This design was run with a modified .lib file in place of the original IHP SG13G2 PDK's. Gate delays, capacitances and power were changed (see the excerpt below), so these are not the results of the original IHP SG13G2. The PDK's .lef, .gds and wire RC files are unchanged.

[src/rtl/noc_local_ni.sv]
// ---------------------------------------------------------------------------
// noc_local_ni
//   Network interface between a processing element (PE) and the Local port
//   of a noc_router.
//
//   Inject path: a one-entry hold register takes a PE flit and forwards it to
//   the router. Forwarding is throttled by a registered write-enable that is
//   derived from the router's full/almost_full.
//   Eject path: router flits go into a first-word fall-through RX FIFO.
//   The FIFO returns full/almost_full to the router and presents its head to
//   the PE through a valid/ready handshake.
//
//   Flit format: [0] valid, [2:1] destination port, [WIDTH-1:3] payload.
//
// Ports
//   clk, reset                        clock, asynchronous active-high reset
//   tx_valid/tx_ready                 PE inject handshake
//   tx_dst, tx_payload                PE destination code and payload
//   net_write, net_data               to router writeL / dataInL
//   net_full, net_almost_full         from router fullL / almost_fullL
//   rx_write, rx_data                 from router writeOutL / dataOutL
//   rx_full, rx_almost_full           to router readFullL / read_almostfullL
//   rx_valid/rx_ready                 PE eject handshake
//   rx_dst, rx_payload                head flit fields of the RX FIFO
//   rx_overflow                       sticky: valid flit dropped, FIFO full
//   rx_bad                            sticky: rx_write with flit bit0 = 0
//
// Optional build macro NOC_NI_STATS_EN
//   Adds parameter CNT_W and outputs tx_flits / rx_flits, which are
//   wrapping counts of flits sent to the router and pushed into the RX FIFO.
// ---------------------------------------------------------------------------
module noc_local_ni #(
    parameter int WIDTH    = 16,
    parameter int RX_DEPTH = 8
`ifdef NOC_NI_STATS_EN
    ,
    parameter int CNT_W    = 16
`endif
) (
    input  logic             clk,
    input  logic             reset,
    input  logic             tx_valid,
    output logic             tx_ready,
    input  logic [1:0]       tx_dst,
    input  logic [WIDTH-4:0] tx_payload,
    output logic             net_write,
    output logic [WIDTH-1:0] net_data,
    input  logic             net_full,
    input  logic             net_almost_full,
    input  logic             rx_write,
    input  logic [WIDTH-1:0] rx_data,
    output logic             rx_full,
    output logic             rx_almost_full,
    output logic             rx_valid,
    input  logic             rx_ready,
    output logic [1:0]       rx_dst,
    output logic [WIDTH-4:0] rx_payload,
    output logic             rx_overflow,
    output logic             rx_bad
`ifdef NOC_NI_STATS_EN
    ,
    output logic [CNT_W-1:0] tx_flits,
    output logic [CNT_W-1:0] rx_flits
`endif
);

    localparam int          AW      = $clog2(RX_DEPTH);
    localparam logic [AW:0] DEPTH_C = (AW+1)'(RX_DEPTH);
    localparam logic [AW:0] AFULL_C = (AW+1)'(RX_DEPTH - 1);

    // ------------------------------------------------------------------ TX
    logic             r_wr_able;
    logic             r_hold_v;
    logic [WIDTH-1:0] r_hold_flit;
    logic             r_net_write;
    logic [WIDTH-1:0] r_net_data;
    logic             w_accept;
    logic             w_send;

    // The hold slot can take a new flit when it is empty, or when its current
    // flit leaves on this same edge.
    assign tx_ready  = !reset & (!r_hold_v | r_wr_able);
    assign w_accept  = tx_valid & tx_ready;
    assign w_send    = r_hold_v & r_wr_able;
    assign net_write = r_net_write;
    assign net_data  = r_net_data;

    // NOTE: sequential state uses non-blocking assignments so every register
    // samples pre-edge values; w_send here sees the old r_hold_v/r_wr_able.
    always_ff @(posedge clk or posedge reset) begin
        if (reset) begin
            r_wr_able   <= 1'b0;
            r_hold_v    <= 1'b0;
            r_hold_flit <= '0;
            r_net_write <= 1'b0;
            r_net_data  <= '0;
        end else begin
            // Our own last write counts against an almost-full router.
            r_wr_able <= !((net_almost_full & r_net_write) | net_full);
            if (w_accept) begin
                r_hold_v    <= 1'b1;
                r_hold_flit <= {tx_payload, tx_dst, 1'b1};
            end else if (w_send) begin
                r_hold_v <= 1'b0;
            end
            r_net_write <= w_send;
            r_net_data  <= w_send ? r_hold_flit : '0;
        end
    end

    // ------------------------------------------------------------------ RX
    // Stored entries always carry bit0 = 1, so only [WIDTH-1:1] is kept.
    logic [WIDTH-2:0] r_mem [RX_DEPTH];
    logic [AW-1:0]    r_wr_ptr;
    logic [AW-1:0]    r_rd_ptr;
    logic [AW:0]      r_count;
    logic [AW:0]      w_count_nxt;
    logic             r_rx_full;
    logic             r_rx_afull;
    logic             r_overflow;
    logic             r_bad;
    logic             w_pop;
    logic             w_full;
    logic             w_push;
    logic             w_drop;
    logic             w_bad_flit;
    logic [WIDTH-2:0] w_head;

    assign w_pop       = (r_count != '0) & rx_ready;
    assign w_full      = (r_count == DEPTH_C);
    // A pop in the same cycle frees the slot, so a push into a full FIFO
    // still succeeds when the PE is draining.
    assign w_push      = rx_write & rx_data[0] & (!w_full | w_pop);
    assign w_drop      = rx_write & rx_data[0] & w_full & !w_pop;
    assign w_bad_flit  = rx_write & !rx_data[0];
    assign w_count_nxt = r_count + (AW+1)'(w_push) - (AW+1)'(w_pop);

    assign w_head         = r_mem[r_rd_ptr];
    assign rx_valid       = (r_count != '0);
    assign rx_dst         = w_head[1:0];
    assign rx_payload     = w_head[WIDTH-2:2];
    assign rx_full        = r_rx_full;
    assign rx_almost_full = r_rx_afull;
    assign rx_overflow    = r_overflow;
    assign rx_bad         = r_bad;

    // NOTE: the FIFO storage has no reset; emptiness is tracked by r_count,
    // so stale words are never visible and the array stays plain RAM.
    always_ff @(posedge clk) begin
        if (w_push) begin
            r_mem[r_wr_ptr] <= rx_data[WIDTH-1:1];
        end
    end

    always_ff @(posedge clk or posedge reset) begin
        if (reset) begin
            r_wr_ptr   <= '0;
            r_rd_ptr   <= '0;
            r_count    <= '0;
            r_rx_full  <= 1'b0;
            r_rx_afull <= 1'b0;
            r_overflow <= 1'b0;
            r_bad      <= 1'b0;
        end else begin
            if (w_push) r_wr_ptr <= r_wr_ptr + 1'b1;
            if (w_pop)  r_rd_ptr <= r_rd_ptr + 1'b1;
            r_count    <= w_count_nxt;
            r_rx_full  <= (w_count_nxt == DEPTH_C);
            r_rx_afull <= (w_count_nxt >= AFULL_C);
            if (w_drop)     r_overflow <= 1'b1;
            if (w_bad_flit) r_bad      <= 1'b1;
        end
    end

`ifdef NOC_NI_STATS_EN
    // --------------------------------------------------------------- stats
    logic [CNT_W-1:0] r_tx_flits;
    logic [CNT_W-1:0] r_rx_flits;

    assign tx_flits = r_tx_flits;
    assign rx_flits = r_rx_flits;

    always_ff @(posedge clk or posedge reset) begin
        if (reset) begin
            r_tx_flits <= '0;
            r_rx_flits <= '0;
        end else begin
            if (w_send) r_tx_flits <= r_tx_flits + 1'b1;
            if (w_push) r_rx_flits <= r_rx_flits + 1'b1;
        end
    end
`endif

endmodule

[config.mk]
export PLATFORM = ihp-sg13g2
export DESIGN_NAME = noc_local_ni
export DESIGN_NICKNAME = d
export VERILOG_FILES = /design/src/rtl/noc_local_ni.sv
export SDC_FILE = /design/constraint.sdc
export NUM_CORES = 1
export LEC_CHECK = 0
export ABC_CLOCK_PERIOD_IN_PS = 1650
export BUFFER_PORTS_ARGS = -buffer_cell sg13g2_buf_2
export CORE_ASPECT_RATIO = 0.9
export CORE_MARGIN = 18
export CORE_UTILIZATION = 60
export CTS_CLUSTER_DIAMETER = 80
export CTS_CLUSTER_SIZE = 6
export DETAILED_ROUTE_END_ITERATION = 10
export GPL_TIMING_DRIVEN = 0
export HOLD_SLACK_MARGIN = 0.02
export LIB_FILES = /design/modified/sg13g2_stdcell_typ_1p20V_25C.lib
export PLACE_DENSITY = 0.83
export SKIP_LAST_GASP = 1
export SLEW_MARGIN = 5
export SYNTH_ARGS = -nofsm -noshare
export SYNTH_HDL_FRONTEND = slang
export SYNTH_SLANG_ARGS = --single-unit
export TNS_END_PERCENT = 5
[constraint.sdc]
create_clock -name clk -period 1.65 [get_ports clk]
set_input_delay 0.165 -clock clk [delete_from_list [all_inputs] [get_ports clk]]
set_output_delay 0.165 -clock clk [all_outputs]
set_load 0.1 [all_outputs]
[ihp-sg13g2_excerpts/config.mk]
# Excerpt of ihp-sg13g2/config.mk
# A value set with ?= is a default, which the design's own settings replace.
export DONT_USE_CELLS += \
sg13g2_lgcp_1 \
sg13g2_sighold \
sg13g2_slgcp_1 \
sg13g2_dfrbp_2
export MIN_ROUTING_LAYER    ?= Metal2
export MAX_ROUTING_LAYER    ?= Metal5
[ihp-sg13g2_excerpts/tech.lef]
# Excerpt of ihp-sg13g2/lef/sg13g2_tech.lef
LAYER Metal1
  TYPE ROUTING ;
  DIRECTION HORIZONTAL ;
  PITCH 0.42 ;
  WIDTH 0.16 ;
END Metal1
LAYER Metal2
  TYPE ROUTING ;
  DIRECTION VERTICAL ;
  PITCH 0.48 ;
  WIDTH 0.20 ;
END Metal2
LAYER Metal3
  TYPE ROUTING ;
  DIRECTION HORIZONTAL ;
  PITCH 0.42 ;
  WIDTH 0.20 ;
END Metal3
LAYER Metal4
  TYPE ROUTING ;
  DIRECTION VERTICAL ;
  PITCH 0.48 ;
  WIDTH 0.20 ;
END Metal4
LAYER Metal5
  TYPE ROUTING ;
  DIRECTION HORIZONTAL ;
  PITCH 0.42 ;
  WIDTH 0.20 ;
END Metal5
# Excerpt of ihp-sg13g2/lef/sg13g2_stdcell.lef
SITE CoreSite
  CLASS CORE ;
  SIZE 0.48 BY 3.78 ;
END CoreSite
[ihp-sg13g2_excerpts/setRC.tcl]
# Excerpt of ihp-sg13g2/setRC.tcl
# Resistance in kohm and capacitance in pF, per um of wire. Final timing uses extracted values instead.
set_layer_rc -layer Metal2 -resistance 2.53519E-03 -capacitance 1.69121E-04
set_layer_rc -layer Metal3 -resistance 1.54329E-03 -capacitance 1.82832E-04
set_layer_rc -layer Metal4 -resistance 6.31424E-04 -capacitance 1.66454E-04
set_layer_rc -layer Metal5 -resistance 6.84051E-04 -capacitance 8.57431E-05
set_wire_rc -signal -resistance 2.07259E-03 -capacitance 1.73072E-04
set_wire_rc -clock -resistance 2.48603E-03 -capacitance 1.44812E-04
[ihp-sg13g2_excerpts/modified/cells.lib]
/* Modified .lib (not the original IHP SG13G2 values) */
/* Excerpt of the modified library that the flow read. Cells: for some kinds of gate, the type with
   the most total area after synthesis (run 1). It also covers part of the worst setup path after
   layout (run 1). Some of that path's arcs have their delay table, with only the index points near
   the path's slews and loads. Where several tables fit an arc's edges, the slowest sets its delay;
   tables that set no delay on this path are left out. The other tables are samples, cut to their
   first index points. Other cells, attributes and tables are omitted. */
/* /design/modified/sg13g2_stdcell_typ_1p20V_25C.lib (modified) */
library (sg13g2_stdcell_typ_1p20V_25C) {
  delay_model : table_lookup;
  capacitive_load_unit (1,pf);
  leakage_power_unit : "1pW";
  time_unit : "1ns";
  voltage_unit : "1V";
  nom_voltage : 1.2;
  power_lut_template (POWER_7x7ds1) {
    variable_1 : input_transition_time;
    variable_2 : total_output_net_capacitance;
  }
  lu_table_template (TIMING_DELAY_7x7ds1) {
    variable_1 : input_net_transition;
    variable_2 : total_output_net_capacitance;
  }
  power_lut_template (passive_POWER_7x1ds1) {
    variable_1 : input_transition_time;
  }
  cell (sg13g2_a21oi_1) {
    area : 9.072;
    cell_leakage_power : 149.965;
    pin (Y) {
      direction : "output";
      function : "!((A1*A2)+B1)";
      timing () {
        related_pin : "A1";
        timing_sense : negative_unate;
        timing_type : combinational;
        cell_rise (TIMING_DELAY_7x7ds1) {
          index_1 ("0.0186, 0.0966, 0.174");
          index_2 ("0.001, 0.0234, 0.039");
          values ( \
            "0.0370591, 0.141175, 0.212301", \
            "0.0573918, 0.166818, 0.238279", \
            "0.0685219, 0.188377, 0.260747" \
          );
        }
      }
    }
    pin (A1) {
      direction : "input";
      capacitance : 0.00277281;
    }
    pin (A2) {
      direction : "input";
      capacitance : 0.00280553;
    }
    pin (B1) {
      direction : "input";
      capacitance : 0.00264803;
    }
  }
  cell (sg13g2_and2_1) {
    area : 9.072;
    cell_leakage_power : 262.835;
    pin (X) {
      direction : "output";
      function : "(A*B)";
      timing () {
        related_pin : "A";
        timing_sense : positive_unate;
        timing_type : combinational;
        cell_rise (TIMING_DELAY_7x7ds1) {
          index_1 ("0.0186, 0.0966");
          index_2 ("0.001, 0.0234, 0.039");
          values ( \
            "0.0616567, 0.125626, 0.16627", \
            "0.0915931, 0.156468, 0.197041" \
          );
        }
      }
    }
    pin (A) {
      direction : "input";
      capacitance : 0.00226288;
    }
    pin (B) {
      direction : "input";
      capacitance : 0.00225715;
    }
  }
  cell (sg13g2_buf_1) {
    area : 7.2576;
    cell_leakage_power : 196.364;
    pin (X) {
      direction : "output";
      function : "A";
      internal_power () {
        related_pin : "A";
        rise_power (POWER_7x7ds1) {
          index_1 ("0.0186, 0.0966");
          index_2 ("0.001, 0.0234");
          values ( \
            "0.00680016, 0.00728806", \
            "0.00647723, 0.00687714" \
          );
        }
      }
    }
    pin (A) {
      direction : "input";
      capacitance : 0.00233129;
    }
  }
  cell (sg13g2_buf_2) {
    area : 9.072;
    pin (X) {
      direction : "output";
      function : "A";
      timing () {
        related_pin : "A";
        timing_sense : positive_unate;
        timing_type : combinational;
        cell_rise (TIMING_DELAY_7x7ds1) {
          index_1 ("0.0186, 0.0966, 0.174");
          index_2 ("0.001, 0.0468, 0.078, 0.1296");
          values ( \
            "0.0448546, 0.100962, 0.135974, 0.193534", \
            "0.0748067, 0.131778, 0.166752, 0.224273", \
            "0.0941864, 0.152343, 0.18737, 0.244962" \
          );
        }
        cell_fall (TIMING_DELAY_7x7ds1) {
          index_1 ("0.0186, 0.0966");
          index_2 ("0.078, 0.1296");
          values ( \
            "0.126165, 0.172148", \
            "0.156298, 0.202253" \
          );
        }
      }
    }
    pin (A) {
      direction : "input";
      capacitance : 0.00269784;
    }
  }
  cell (sg13g2_buf_4) {
    area : 14.5152;
    pin (X) {
      direction : "output";
      function : "A";
      timing () {
        related_pin : "A";
        timing_sense : positive_unate;
        timing_type : combinational;
        cell_rise (TIMING_DELAY_7x7ds1) {
          index_1 ("0.0186, 0.0966");
          index_2 ("0.0936, 0.156");
          values ( \
            "0.117178, 0.152395", \
            "0.151483, 0.186518" \
          );
        }
      }
    }
    pin (A) {
      direction : "input";
      capacitance : 0.00381321;
    }
  }
  cell (sg13g2_dfrbpq_1) {
    area : 48.9888;
    cell_leakage_power : 985.296;
    pin (Q) {
      direction : "output";
      function : "IQ";
      timing () {
        related_pin : "CLK";
        timing_sense : non_unate;
        timing_type : rising_edge;
        cell_rise (TIMING_DELAY_7x7ds1) {
          index_1 ("0.0186, 0.0966, 0.174");
          index_2 ("0.001, 0.0234");
          values ( \
            "0.196953, 0.279161", \
            "0.244293, 0.327225", \
            "0.276636, 0.359415" \
          );
        }
      }
    }
    pin (CLK) {
      direction : "input";
      capacitance : 0.00238192;
      internal_power () {
        rise_power (passive_POWER_7x1ds1) {
          index_1 ("0.0186, 0.0966, 0.174");
          values ( \
            "0.012041, 0.0116199, 0.0116487" \
          );
        }
      }
    }
    pin (D) {
      direction : "input";
      capacitance : 0.00122087;
    }
    pin (RESET_B) {
      direction : "input";
      capacitance : 0.00437453;
    }
    ff (IQ,IQN) {
      clear : "RESET_B'";
      clocked_on : "CLK";
      next_state : "D";
    }
  }
  cell (sg13g2_inv_1) {
    area : 5.4432;
    cell_leakage_power : 173.259;
    pin (Y) {
      direction : "output";
      function : "!(A)";
      timing () {
        related_pin : "A";
        timing_sense : negative_unate;
        timing_type : combinational;
        cell_rise (TIMING_DELAY_7x7ds1) {
          index_1 ("0.0186, 0.0966, 0.174");
          index_2 ("0.001, 0.0234, 0.039");
          values ( \
            "0.0146009, 0.0602768, 0.0909773", \
            "0.0282817, 0.0904391, 0.122363", \
            "0.0351161, 0.114331, 0.149978" \
          );
        }
      }
    }
    pin (A) {
      direction : "input";
      capacitance : 0.00321154;
    }
  }
  cell (sg13g2_mux2_1) {
    area : 18.144;
    cell_leakage_power : 362.118;
    pin (X) {
      direction : "output";
      function : "(!S*A0)+(S*A1)";
      timing () {
        related_pin : "A1";
        timing_sense : positive_unate;
        timing_type : combinational;
        cell_fall (TIMING_DELAY_7x7ds1) {
          index_1 ("0.0186, 0.0966");
          index_2 ("0.001, 0.0234");
          values ( \
            "0.103783, 0.183792", \
            "0.137682, 0.218748" \
          );
        }
      }
      internal_power () {
        related_pin : "S";
        rise_power (POWER_7x7ds1) {
          index_1 ("0.0186, 0.0966");
          index_2 ("0.001, 0.0234");
          values ( \
            "0.0132521, 0.0138078", \
            "0.0131187, 0.0136462" \
          );
        }
      }
    }
    pin (A0) {
      direction : "input";
      capacitance : 0.00344788;
    }
    pin (A1) {
      direction : "input";
      capacitance : 0.00357692;
    }
    pin (S) {
      direction : "input";
      capacitance : 0.00626238;
    }
  }
  cell (sg13g2_mux4_1) {
    area : 38.1024;
    pin (X) {
      direction : "output";
      function : "(A0*(!S0*!S1))+(A1*(S0*!S1))+(A2*(!S0*S1))+(A3*(S0*S1))";
      timing () {
        related_pin : "S0";
        timing_sense : negative_unate;
        timing_type : combinational;
        when : "(A2 * !A3 * S1)";
        cell_fall (TIMING_DELAY_7x7ds1) {
          index_1 ("0.0186, 0.0966");
          index_2 ("0.001, 0.0234");
          values ( \
            "0.208473, 0.295084", \
            "0.250838, 0.337297" \
          );
        }
      }
    }
    pin (A0) {
      direction : "input";
      capacitance : 0.00345018;
    }
    pin (A1) {
      direction : "input";
      capacitance : 0.00342208;
    }
    pin (A2) {
      direction : "input";
      capacitance : 0.0034485;
    }
    pin (A3) {
      direction : "input";
      capacitance : 0.00352508;
    }
    pin (S0) {
      direction : "input";
      capacitance : 0.0102285;
    }
    pin (S1) {
      direction : "input";
      capacitance : 0.00622238;
    }
  }
  cell (sg13g2_nand2_1) {
    area : 7.2576;
    cell_leakage_power : 132.43;
    pin (Y) {
      direction : "output";
      function : "!(A*B)";
      timing () {
        related_pin : "A";
        timing_sense : negative_unate;
        timing_type : combinational;
        cell_rise (TIMING_DELAY_7x7ds1) {
          index_1 ("0.0186, 0.0966, 0.174");
          index_2 ("0.001, 0.0234, 0.039");
          values ( \
            "0.0254442, 0.0972835, 0.145708", \
            "0.0489503, 0.145055, 0.195206", \
            "0.0606808, 0.182905, 0.239046" \
          );
        }
      }
    }
    pin (A) {
      direction : "input";
      capacitance : 0.0031168;
    }
    pin (B) {
      direction : "input";
      capacitance : 0.00321637;
    }
  }
  cell (sg13g2_nor2_1) {
    area : 7.2576;
    cell_leakage_power : 144.287;
    pin (Y) {
      direction : "output";
      function : "!(A+B)";
      timing () {
        related_pin : "A";
        timing_sense : negative_unate;
        timing_type : combinational;
        cell_rise (TIMING_DELAY_7x7ds1) {
          index_1 ("0.0186, 0.0966, 0.174");
          index_2 ("0.001, 0.0234, 0.039");
          values ( \
            "0.0528544, 0.217875, 0.330997", \
            "0.0826694, 0.25709, 0.370592", \
            "0.0988697, 0.291307, 0.406257" \
          );
        }
      }
    }
    pin (A) {
      direction : "input";
      capacitance : 0.00352719;
    }
    pin (B) {
      direction : "input";
      capacitance : 0.00338611;
    }
  }
  cell (sg13g2_o21ai_1) {
    area : 9.072;
    cell_leakage_power : 263.411;
    pin (Y) {
      direction : "output";
      function : "!((A1+A2)*B1)";
      timing () {
        related_pin : "A1";
        timing_sense : negative_unate;
        timing_type : combinational;
        cell_rise (TIMING_DELAY_7x7ds1) {
          index_1 ("0.0186, 0.0966");
          index_2 ("0.001, 0.0234, 0.039");
          values ( \
            "0.0521364, 0.174429, 0.258168", \
            "0.0743717, 0.199705, 0.283664" \
          );
        }
      }
    }
    pin (A1) {
      direction : "input";
      capacitance : 0.00337155;
    }
    pin (A2) {
      direction : "input";
      capacitance : 0.0033406;
    }
    pin (B1) {
      direction : "input";
      capacitance : 0.00320963;
    }
  }
  cell (sg13g2_or2_1) {
    area : 9.072;
    cell_leakage_power : 227.492;
    pin (X) {
      direction : "output";
      function : "(A+B)";
      timing () {
        related_pin : "A";
        timing_sense : positive_unate;
        timing_type : combinational;
        cell_rise (TIMING_DELAY_7x7ds1) {
          index_1 ("0.0186, 0.0966, 0.174");
          index_2 ("0.001, 0.0234");
          values ( \
            "0.0400204, 0.0868621", \
            "0.0664066, 0.11362", \
            "0.0834229, 0.131253" \
          );
        }
      }
    }
    pin (A) {
      direction : "input";
      capacitance : 0.00303656;
    }
    pin (B) {
      direction : "input";
      capacitance : 0.00282546;
    }
  }
  cell (sg13g2_tiehi) {
    area : 7.2576;
    cell_leakage_power : 148.649;
    pin (L_HI) {
      direction : "output";
      function : "1";
    }
  }
  cell (sg13g2_xnor2_1) {
    area : 14.5152;
    cell_leakage_power : 278.517;
    pin (Y) {
      direction : "output";
      function : "!(A^B)";
      timing () {
        related_pin : "A";
        timing_sense : non_unate;
        timing_type : combinational;
        cell_rise (TIMING_DELAY_7x7ds1) {
          index_1 ("0.0186, 0.0966");
          index_2 ("0.001, 0.0234");
          values ( \
            "0.069083, 0.236747", \
            "0.104061, 0.2776" \
          );
        }
      }
    }
    pin (A) {
      direction : "input";
      capacitance : 0.00539692;
    }
    pin (B) {
      direction : "input";
      capacitance : 0.00488478;
    }
  }
}
The following results are with the modified .lib, not the original.
# Word level (Yosys, flattened, before mapping)
# Memory sizes are Yosys's and may differ from the RTL's.
# Index checks and enable logic that the tools add are counted.
# classes
n_addsub	4
n_lt_le_gt_ge	1
n_eq_ne	2
n_mux	5
bitwise	13
n_reduce_logical	8
# ops
op	n
16-bit two-way mux	1
1-bit AND	10
4-bit equality test, second input constant	2
3-bit by 1-bit adder with 3-bit output, second input constant	2
1-bit zero test	6
4-bit by 1-bit adder with 4-bit output	1
4-bit by 3-bit >= comparator with 1-bit output, second input constant	1
1-bit two-way mux	4
4-bit nonzero test	1
4-bit by 1-bit subtractor with 4-bit output	1
1-bit bitwise OR	3
2-bit nonzero test	1
# totals
reg_bits	49
mem_bits_rw	120
input_bits	38
out_inout_bits	38
elab_cells	46
memories	1
# mem_list
name	words	word_bits	read_ports	rd_ports_with_merged_regs	wr	line	source
r_mem	8	15	1	0	1	113	logic [WIDTH-2:0] r_mem [RX_DEPTH];

# Longest topological paths before layout
# Gate-level depths: netlist (run 1).
# logic_depth
depth_word	7
depth_mapped	7
depth_no_buf	4

# Worst setup path after synthesis (run 1)
# No wires, ideal clock.
# synth_timing
path_kind	reg-to-reg
start	register r_count[0]
end	register r_rd_ptr[2]
setup_ps	173
arrival_time_ps	1381
t_required_ps	1477
setup_slack_ps	97
stages_incl_launch_ff	6
path_buffers	1
synth_period_minus_slack_ps	1553
cell_sequence	dfrbpq_1 -> buf_16 -> nor2_1 -> nand2_1 -> nand4_1 -> xnor2_1
# synth_between
elab_chain_len	2
# synth_lines
item	line	source
start: declaration	116	logic [AW:0] r_count;
start signal: assignment	167	r_count <= w_count_nxt;
4-bit nonzero test	-	
named net rx_valid	54	output logic rx_valid,
1-bit AND	129	assign w_pop = (r_count != '0) & rx_ready;
end signal: assignment	166	if (w_pop) r_rd_ptr <= r_rd_ptr + 1'b1;
end: declaration	115	logic [AW-1:0] r_rd_ptr;
# The timed path passes the listed nets, and every way through them passes these cells.
# A chain may end at the register's enable or synchronous reset.

# Worst setup path in the final report (run 1)
# layout_timing
start	register r_rd_ptr[0]
end	output rx_payload[9]
# layout_between
elab_chain_len	1
# layout_lines
item	line	source
memory read 8 x 15 bit	-	
end: declaration	57	output logic [WIDTH-4:0] rx_payload,
# No other way between the ends.

# Cells and area after synthesis (run 1), for the excerpt's cell types
# synth_cell_usage
cell_type	n	area_um2
dfrbpq_1	169	8279.1
mux2_1	150	2721.6
mux4_1	30	1143.1
buf_1	29	210.5
and2_1	19	172.4
buf_4	8	116.1
xnor2_1	8	116.1
buf_2	12	108.9
nand2_1	12	87.1
a21oi_1	9	81.6
o21ai_1	7	63.5
nor2_1	7	50.8
inv_1	6	32.7
or2_1	1	9.1
tiehi	1	7.3
types not in the excerpt (15)	37	538.9
total	505	13738.6

# Worst setup path after layout (run 1), arc by arc
# Loads are pin plus wire capacitance. Wire resistance can move a delay away from a plain table lookup.
# layout_path_start
path_kind	reg-to-output
launch_clock_arrival_ns	0.2829
# layout_path_arcs
cell_type	pins	edge_in_out	wire_delay_in_ns	input_transition_ns	fanout	output_load_pF	cell_delay_ns	t_out_ns
dfrbpq_1	CLK to Q	rise to rise	0.0000	0.0187	1	0.0032	0.2052	0.4881
buf_2	A to X	rise to rise	0.0000	0.0317	6	0.0612	0.1216	0.6097
buf_2	A to X	rise to rise	0.0006	0.1048	3	0.0490	0.1358	0.7461
buf_4	A to X	rise to rise	0.0005	0.0855	8	0.1025	0.1507	0.8972
mux4_1	S0 to X	rise to fall	0.0009	0.0907	1	0.0063	0.2680	1.1661
mux2_1	A1 to X	fall to fall	0.0001	0.0503	1	0.0104	0.1514	1.3176
buf_2	A to X	fall to fall	0.0002	0.0593	1	0.1039	0.1633	1.4811
# layout_capture
arrival_time_ns	1.4833
t_required_ns	1.4850
setup_slack_ns	0.0017

The following results are with the modified .lib, not the original.
==> results of run 1 <==
==> flip-flops by register name, indices dropped and copies added, names as in the netlist, 3 cells and up <==
| register | flops |
|---|---|
| r_mem | 120 |
| net_data | 16 |
| r_hold_flit | 16 |
| r_count | 4 |
| r_rd_ptr | 3 |
| r_wr_ptr | 3 |
==> through the flow <==
stage | instance area, µm² | hold slack, ns | utilization, % | worst slack, ns | setup TNS [ns]
6_report | 17100 | 0.0735 | 76.9 | 0.00169 | 0
4_1_cts | 17000 | 0.0241 | 76.7 | -0.0733 | -2.25
5_1_grt | 17100 | 0.0423 | 76.9 | -0.0805 | -0.969
2_1_floorplan | 14600 | 0.222 | - | 0.0967 | 0
3_3_place_gp | 15100 | 0.271 | 68.2 | 0.262 | 0
3_5_place_dp | 15400 | 0.271 | 69.2 | -0.0620 | -1.15
==> path summary, 6_finish.rpt <==
kind / endpoint / slack [ns] / cells past startpoint
setup reg to reg: r_mem[2][10] / 0.06 / 9
hold / removal: rx_bad / 0.07 / 3
setup / recovery: rx_payload[9] / 0.002 / 6
min in group asynchronous: r_hold_v / 0.24 / 3
max in group asynchronous: r_count[1] / 1.08 / 4
hold reg to reg: rx_overflow / 0.31 / 2
==> layer usage <==
metal | GRT usage (%) | wire length, µm | up-vias
Metal1 | - | - | 2393
Metal2 | 25.3 | 13700 | 2116
Metal3 | 14.0 | 9840 | 72
Metal4 | 0 | 304 | 0
Metal5 | 0 | 0 | -
==> worst reg2reg max path, delay by kind of cell (launching register included) <==
kind	cells	stage delay, ns
AND/OR/NAND/NOR	2	0.24
buffers and inverters	5	0.58
multiplexers	1	0.22
flip-flops	1	0.25
AO/OA/AOI/OAI	1	0.14
==> power by group through the flow <==
stage	Clock, µW	Combinational [µW]	Sequential, µW
floorplan	0	5360	8970
global placement	0	6320	8990
detailed placement	0	6510	9080
CTS	4850	6620	9050
global route	5040	6890	9150
finish	4840	6580	9040
==> final cells by class <==
type / instances / share of cell area, %
flip-flops and latches: 169 / 48.4
multi-input cells: 274 / 28.1
clock buffers: 58 / 9.28
repair buffers: 97 / 5.30
tie cells: 120 / 5.09
plain buffers: 55 / 3.63
inverters: 6 / 0.191
==> placed cells by master (no fill, tap or decap), types with 8 or more instances in the layout <==
cell        n
a21oi_1     9
and2_1     19
buf_1      49
buf_16     18
buf_2      91
buf_4      10
buf_8      39
dfrbpq_1  169
mux2_1    150
mux4_1     30
nand2_1    12
tiehi     120
xnor2_1     8
==> logic make-up after synthesis <==
kind of cell	after synthesis
mux	180
flops	169
simple gates	66
buf+inv	61
compound gates	20
xor+xnor	8
other cells	1
==> what timing repair did <==
action / CTS / global route
resized for setup: 13 / 7
setup endpoints to repair: 69 / 75
setup buffers: 0 / 3
hold endpoints to repair: 1 / 1
hold buffers: 2 / 1
==> metrics, run 1 <==
outcome complete, but fails checks; violated checks fanout limit; most area-consuming cells after synthesis dfrbpq_1, mux2_1, mux4_1; startpoint of the worst hold path rx_data[0]; CP max stage delay 0.27 ns; Area growth, synth to finish 24.4%; XOR/XNOR Fraction of Synth Area 0.845%; CP Launch Point r_rd_ptr[0]; cells after synthesis 505; CP endpoint kind output port; Final HPWL DP 16.9 mm; Seq/Total Area, Yosys 60.3%; Gate power share 32.2%; Critical Path Most Common Cell buf_2; pins over their fanout limit 1; Critical R2R Launch r_count[0]; most frequent cell after synthesis dfrbpq_1; Clk pwr share 23.7%; RSZ-0062 raised after global routing yes; Worst Hold Class input pin to register; die area 35100 µm²; die height 180 µm; placed instance count 715; Ports 76; critical path class register to output port; Yosys reg bits 169; Synth top area share 60.3%; yosys warns 1; Worst Path Arrival 1.48 ns; multi-input logic area 4800 µm²; Total Power 20500 µW; compound-cell area share of the yosys netlist 1.44%; Pint 15400 µW; vias per cell 5.88; Worst EP required 1.48 ns; vias 4581; Site Rows 37; core footprint 22200 µm²; startpoint types register; mux contribution to synthesized area 28.1%; Simple-Gate Fraction of Synth Area 4.52%; Post-layout nets 810; register area 8280 µm²; CP Cell Sequence buf_2, buf_2, buf_4, mux4_1, mux2_1, buf_2; initial drt markers 254; final setup vio count 0; Switching Share 24.6%; vias in the first global route 5041; crit path max-delay cell type mux4_1; grt total ovfl 0; top cells by count, synth dfrbpq_1, mux2_1, mux4_1, buf_1, and2_1; clock buffer depth 3; RePlAce Congestion 0.523; fin crit share 99.9%; layout cell share with drive strength beyond 1 20.8%; non-filler instance count after layout 779; Reg clk slew, reported paths 0.02 ns; Max Fclk 607 MHz; CTS sink count 169; largest area contributor in the netlist dfrbpq_1; first-pass GRT wire length 37.0 mm; Die Span X 196 µm; First-pass DRT Iterations 4; IO Port Bufs 60; largest family of logic cells by synthesized area multiplexers; mean post-synth cell area 27.2 µm²; Total GRT Usage 9.44%; Unique masters post-synth 30; DR WL/cell 30.6 µm; worst vdd ir 26000 µV; Seq pwr share 44.2%; CP delay by family, top buffers and inverters; max cap viols 0; post-route ant nets 0; fin crit period 1.65 ns; ant diodes 0; CTS H-tree depth 5; worst skew pair latency 0.29 ns; CP bufs+invs 4; Well Taps 0; DR DRC count 0; Slew HR 88.5%; CTS tree built; Max Clock Skew 0.00522 ns; largest net degree at the start of global routing 17; WL final 23.9 mm; NetSw 5030 µW; max-slew violations 0; crit-path max FO 8; Least-Margin Pin Slew 0.287 ns; Initial Util 61.8%; Pwr Density 1200 nW/µm²; Top FF cell, synth dfrbpq_1; netlist area before placement 13700 µm²; Fillers 812; Leak Pwr 1.03 µW; initial antenna violation count 0; TritonCTS Buffers 49; root buffer selected by CTS buf_8; Final Hold Fails 0
No activity file was read; power rests on OpenSTA's default activity.
==> inputs of run 2 (changes only) <==
==> constraint.sdc (replaced) <==
create_clock -name clk -period 1.65 [get_ports clk]
set_input_delay 0.2475 -clock clk [delete_from_list [all_inputs] [get_ports clk]]
set_output_delay 0.2475 -clock clk [all_outputs]
set_load 0.1 [all_outputs]
The following results are with the modified .lib, not the original.
==> run 2 against run 1 <==
The flow finishes with violations (fanout limit, setup timing). Setup slack lost 0.022 ns. Clock-buffer cell count did not move. First-iteration DRC count shrank 21%. Core utilization is 0.12 points higher. Sequential power hardly changed. Cell count shrank 0.39%. Via count shrank 0.44%. Sequential share of layout area shrank 0.077 points. Global-route usage is 0.050 points lower. Critical path type unchanged. Highest routed layer is now Metal5.
==> metrics, run 2 (synthesis results as in run 1) <==
outcome complete, but fails checks; violated checks fanout limit, setup timing; core footprint 22200 µm² (unchanged); pins over their fanout limit 1 (unchanged); Worst Hold Class input pin to register; CTS sink count 169 (unchanged); First-pass DRT Iterations 4 (unchanged); worst vdd ir 26700 µV (+2.7%); multi-input logic area 4800 µm² (unchanged); grt total ovfl 0 (unchanged); most frequent cells in the layout dfrbpq_1, mux2_1, tiehi, buf_2, buf_1; max FFs per register 120 (unchanged); register area 8280 µm² (unchanged); CP endpoint rx_payload[9]; CP max stage delay 0.27 ns (about the same); DR WL/cell 30.6 µm (-0.13%); die height 180 µm (unchanged); Site Rows 37 (unchanged); Final Hold Fails 0 (unchanged); Critical Path Most Common Cell buf_4; Hold WS 0.0589 ns (-0.0146 ns); Least-Margin Pin Slew 0.288 ns (+0.000712 ns); most common cell after layout, fill and taps aside dfrbpq_1; final worst slack -0.0204 ns (-0.0221 ns); Setup TNS -0.0222 ns (-0.0222 ns); NetSw 5040 µW (+0.23%); RSZ-0062 raised after global routing yes; Switching Share 24.4% (-0.17 points); Worst EP required 1.40 ns (-0.08 ns); Pint 15600 µW (+1.2%); worst skew pair latency 0.29 ns (about the same); max-slew violations 0 (unchanged); fin crit share 101% (+1.3 points); vias in the first global route 5036 (-0.099%); CP endpoint kind output port; worst-case reg-to-reg path depth 9 (unchanged); Well Taps 0 (unchanged); TritonCTS Buffers 49 (unchanged); layout cell share with drive strength beyond 1 20.9% (+0.080 points); die area 35100 µm² (unchanged); Post-layout nets 807 (-0.37%); vias per cell 5.88 (about the same); clock buffer depth 3 (unchanged); Worst R2R End r_mem[2][10]; Area growth, synth to finish 24.6%; CP Launch Point r_rd_ptr[0]; CP Cell Sequence buf_4, buf_2, buf_4, mux4_1, mux2_1, buf_4; cts hold-fix bufs 0 (-2); IO Port Bufs 60 (unchanged); dpl ws -0.0996 ns (-0.0377 ns); Pwr Density 1210 nW/µm² (+0.78%); flop2flop setup slack 0.06 ns (about the same); Max Fclk 599 MHz (-1.3%); critical path class register to output port; CP delay by family, top buffers and inverters; Ports 76 (unchanged); Final HPWL DP 16.9 mm (unchanged); CP bufs+invs 4 (unchanged); CP Depth 6 (unchanged); crit path max-delay cell type mux4_1; WL final 23.8 mm (-0.51%); Critical R2R Launch r_count[0]; DR DRC count 0 (unchanged); ant diodes 0 (unchanged); first-pass GRT wire length 36.8 mm (-0.51%); Max Clock Skew 0.00760 ns (+0.00238 ns); Seq pwr share 43.8% (-0.4 points); Total Power 20700 µW (+0.94%); post-route ant nets 0 (unchanged); crit-path max FO 8 (unchanged); Die Span X 196 µm (unchanged); Leak Pwr 1.02 µW (-0.41%); CTS H-tree depth 5 (unchanged); CTS tree built; largest net degree at the start of global routing 17 (unchanged); startpoint types register; initial antenna violation count 0 (unchanged); fin crit period 1.67 ns (+0.0221 ns); Fillers 816 (+0.49%); RePlAce Congestion 0.523 (unchanged); Worst Path Arrival 1.42 ns (-0.06 ns); Largest Register r_mem; Gate power share 32.8% (+0.6 points); Slew HR 88.5% (about the same); Reg clk slew, reported paths 0.02 ns (about the same); initial drt markers 200 (-21%); vias 4561 (-0.44%); Total GRT Usage 9.39% (-0.050 points); Initial Util 61.8% (unchanged); final setup vio count 2 (+2); Clk pwr share 23.4% (-0.3 points); root buffer selected by CTS buf_8; max cap viols 0 (unchanged)
## run 2: changes by cell type in the layout (fill, tap and decap cells not counted), sizes merged
cell,previous run,this run
dlygate4sd3,3,0
## run 2: timing repair
action | 4_1_cts | 5_1_grt
setup buffers | 0 | 3
gates resized for setup | 28 | 6
setup endpoints to repair | 69 | 78
## run 2: routing by layer
metal	track usage, %	vias up	wire (µm)
Metal1	-	2384	-
Metal2	25.0	2100	13600
Metal3	14.0	74	9820
Metal4	0	3	346
Metal5	0	-	7
## run 2: power by group through the flow
stage	sequential (µW)	clock (µW)	combinational (µW)
final	9040	4840	6780
after global routing	9150	5040	7090
after CTS	9050	4850	6820
after detailed placement	9080	0	6510
after global placement	8990	0	6320
after floorplan	8970	0	5360
## run 2: metrics by stage
stage	utilization, %	instances	instance area (µm²)
5_1_grt	77.0	776	17100
3_5_place_dp	69.2	715	15400
4_1_cts	76.9	773	17100
3_3_place_gp	68.2	684	15100
2_1_floorplan	-	624	14600
6_report	77.0	776	17100
## run 2: worst min-delay path by stage
stage	from	endpoint	slack, ns	cells past startpoint
3_3_place_gp	rx_overflow	rx_overflow	0.31	2
4_1_cts	net_full	r_wr_able	0.03	2
5_1_grt	net_full	r_wr_able	0.03	2
6_report	net_full	r_wr_able	0.06	2
3_5_place_dp	r_hold_flit[0]	net_data[0]	0.31	1
2_1_floorplan	r_hold_flit[0]	net_data[0]	0.30	1
## run 2: worst reg2reg max path, stage by stage, from the launching register on
cell	delay, ns
dfrbpq_1	0.25
buf_16	0.08
buf_1	0.12
nor3_2	0.16
a21oi_1	0.14
nand2_1	0.08
buf_2	0.13
buf_4	0.11
buf_2	0.15
mux2_1	0.22
## run 2: layout make-up
class                   count  share of cell area, %
plain buffers              55                   3.72
clock buffers              58                   9.26
inverters                   6                  0.191
multi-input cells         274                   28.0
flip-flops and latches    169                   48.4
tie cells                 120                   5.09
repair buffers             94                   5.35
==> inputs of run 3 (changes only) <==
==> constraint.sdc (replaced) <==
create_clock -name clk -period 1.65 [get_ports clk]
set_input_delay 0.0825 -clock clk [delete_from_list [all_inputs] [get_ports clk]]
set_output_delay 0.0825 -clock clk [all_outputs]
set_load 0.1 [all_outputs]
The following results are with the modified .lib, not the original.
==> run 3 against run 2 <==
The run still ends with fanout limit, setup timing unresolved. Clock-buffer cell count unchanged. Clock skew hardly changed. Register-to-register slack is essentially flat. Hold slack worse by 0.011 ns. Critical path depth is the same. Critical path type unchanged. Highest routed layer unchanged.
==> metrics, run 3 (synthesis results as in run 1) <==
outcome complete, but fails checks; violated checks fanout limit, setup timing; vias per cell 5.89 (+0.28%); Worst Hold Class input pin to register; root buffer selected by CTS buf_8; pins over their fanout limit 1 (unchanged); Post-layout nets 825 (+2.2%); Reg clk slew, reported paths 0.02 ns (about the same); Total GRT Usage 9.71% (+0.33 points); non-filler instance count after layout 794 (+2.3%); core footprint 22200 µm² (unchanged); Least-Margin Pin Slew 0.300 ns (+0.0122 ns); RePlAce Congestion 0.523 (unchanged); die area 35100 µm² (unchanged); first-pass GRT wire length 38.1 mm (+3.5%); max-slew violations 0 (unchanged); Seq pwr share 44.2% (+0.4 points); vias in the first global route 5161 (+2.5%); Site Rows 37 (unchanged); RSZ-0062 raised after global routing yes; clock buffer depth 3 (unchanged); DR WL/cell 31.1 µm (+1.7%); Fillers 765 (-6.3%); Ports 76 (unchanged); ant diodes 0 (unchanged); grt total ovfl 0 (unchanged); Total Power 20400 µW (-1.0%); design area 17300 µm² (+1.1%); Slew HR 88.0% (-0.49 points); WL final 24.7 mm (+4.0%); Max Fclk 605 MHz (+1.1%); CP Cell Sequence buf_1, buf_1, buf_1, mux4_1, mux2_1, buf_2; Die Span X 196 µm (unchanged); CTS sink count 169 (unchanged); initial drt markers 276 (+38%); fin crit share 100% (-1.1 points); Initial Util 61.8% (unchanged); most frequent cells in the layout dfrbpq_1, mux2_1, tiehi, buf_2, buf_1; Switching Share 24.7% (+0.23 points); Max Clock Skew 0.00797 ns (+0.000375 ns); Final HPWL DP 16.9 mm (unchanged); Area growth, synth to finish 25.9%; most common cell after layout, fill and taps aside dfrbpq_1; Pwr Density 1180 nW/µm² (-2.0%); IO Port Bufs 60 (unchanged); worst vdd ir 14400 µV (-46%); Gate power share 32.1% (-0.7 points); max FFs per register 120 (unchanged); final worst slack -0.00202 ns (+0.0184 ns); CP max stage delay 0.26 ns (about the same); Worst EP required 1.57 ns (+0.17 ns); Well Taps 0 (unchanged); crit path max-delay cell type buf_1; Worst Path Arrival 1.57 ns (+0.15 ns); startpoint types register; DR DRC count 0 (unchanged); worst skew pair latency 0.29 ns (about the same); critical path class register to output port; NetSw 5040 µW (about the same); TritonCTS Buffers 49 (unchanged); Pint 15400 µW (-1.3%); largest net degree at the start of global routing 17 (unchanged); Largest Register r_mem; post-route ant nets 0 (unchanged); initial antenna violation count 0 (unchanged); Final Hold Fails 0 (unchanged); Clk pwr share 23.7% (+0.3 points); Leak Pwr 1.02 µW (-0.46%); CTS tree built; Placed Area 15400 µm² (unchanged); die height 180 µm (unchanged); final setup vio count 1 (-1); fin crit period 1.65 ns (-0.0184 ns); flop2flop setup slack 0.05 ns (about the same); layout cell share with drive strength beyond 1 19.9% (-0.98 points); placed instance count 715 (unchanged); crit-path max FO 8 (unchanged); vias 4680 (+2.6%); First-pass DRT Iterations 4 (unchanged); max cap viols 0 (unchanged); CP endpoint kind output port; CTS H-tree depth 5 (unchanged); Critical Path Most Common Cell buf_1
==> run 3: cell types whose count changed in the layout (fill, tap and decap cells not counted) <==
cell,previous run,this run
dlygate4sd3_1,0,18
buf_4,24,10
buf_2,77,89
buf_1,49,53
buf_8,39,37
==> run 3: per-layer routing <==
metal / routed length [µm] / share of wire (%) / track usage, % / up-vias
Metal5: 5 / 0.020 / 0 / -
Metal4: 368 / 1.5 / 0 / 2
Metal3: 10100 / 41 / 14.3 / 63
Metal2: 14200 / 57 / 26.2 / 2189
Metal1: - / - / - / 2426
==> run 3: worst max-delay path: cells and delay by family, from the launching register on <==
kind                   cells  cell delay (ns)
flip-flops                 1             0.21
multiplexers               2             0.37
buffers and inverters      4             0.69
==> run 3: power groups by stage <==
| stage | Clock (µW) | Combinational (µW) | Sequential [µW] |
|---|---|---|---|
| 4_1_cts | 4850 | 6590 | 9050 |
| 3_5_place_dp | 0 | 6510 | 9080 |
| 5_1_grt | 5050 | 6870 | 9150 |
| 6_report | 4840 | 6560 | 9040 |
| 3_3_place_gp | 0 | 6320 | 8990 |
| 2_1_floorplan | 0 | 5360 | 8970 |
==> run 3: final timing paths <==
kind	startpoint	endpoint	cells after the start
max in group asynchronous	reset	r_count[1]	4
min in group asynchronous	reset	r_hold_v	3
min	rx_data[0]	rx_overflow	4
min reg2reg	rx_overflow	rx_overflow	2
max	r_rd_ptr[1]	rx_payload[9]	6
max reg2reg	r_count[0]	r_mem[6][6]	9
==> run 3: repair_timing <==
| item | CTS | global route |
|---|---|---|
| resized for setup | 6 | 6 |
| setup buffers | 0 | 3 |
| endpoints found under the hold margin | 17 | 0 |
| hold buffers | 18 | 0 |
| pin swaps | 0 | 0 |
| setup endpoints to repair | 69 | 77 |
==> run 3: through the flow <==
step	TNS [ns]	hold WS, ns	utilization, %	setup WS (ns)
2_1_floorplan	0	0.139	-	0.0967
3_3_place_gp	0	0.188	68.2	0.344
3_5_place_dp	-1.11	0.188	69.2	-0.0620
4_1_cts	-1.82	0.0238	77.7	-0.0722
5_1_grt	-1.48	0.0215	77.9	-0.0943
6_report	-0.00202	0.0477	77.9	-0.00202
==> run 3: final cells by class <==
class	instances	area, µm²	area share (%)
plain buffers	55	621	3.59
multi-input cells	274	4800	27.7
inverters	6	32.7	0.189
tie cells	120	871	5.03
repair buffers	112	1110	6.44
clock buffers	58	1590	9.17
flip-flops and latches	169	8280	47.9
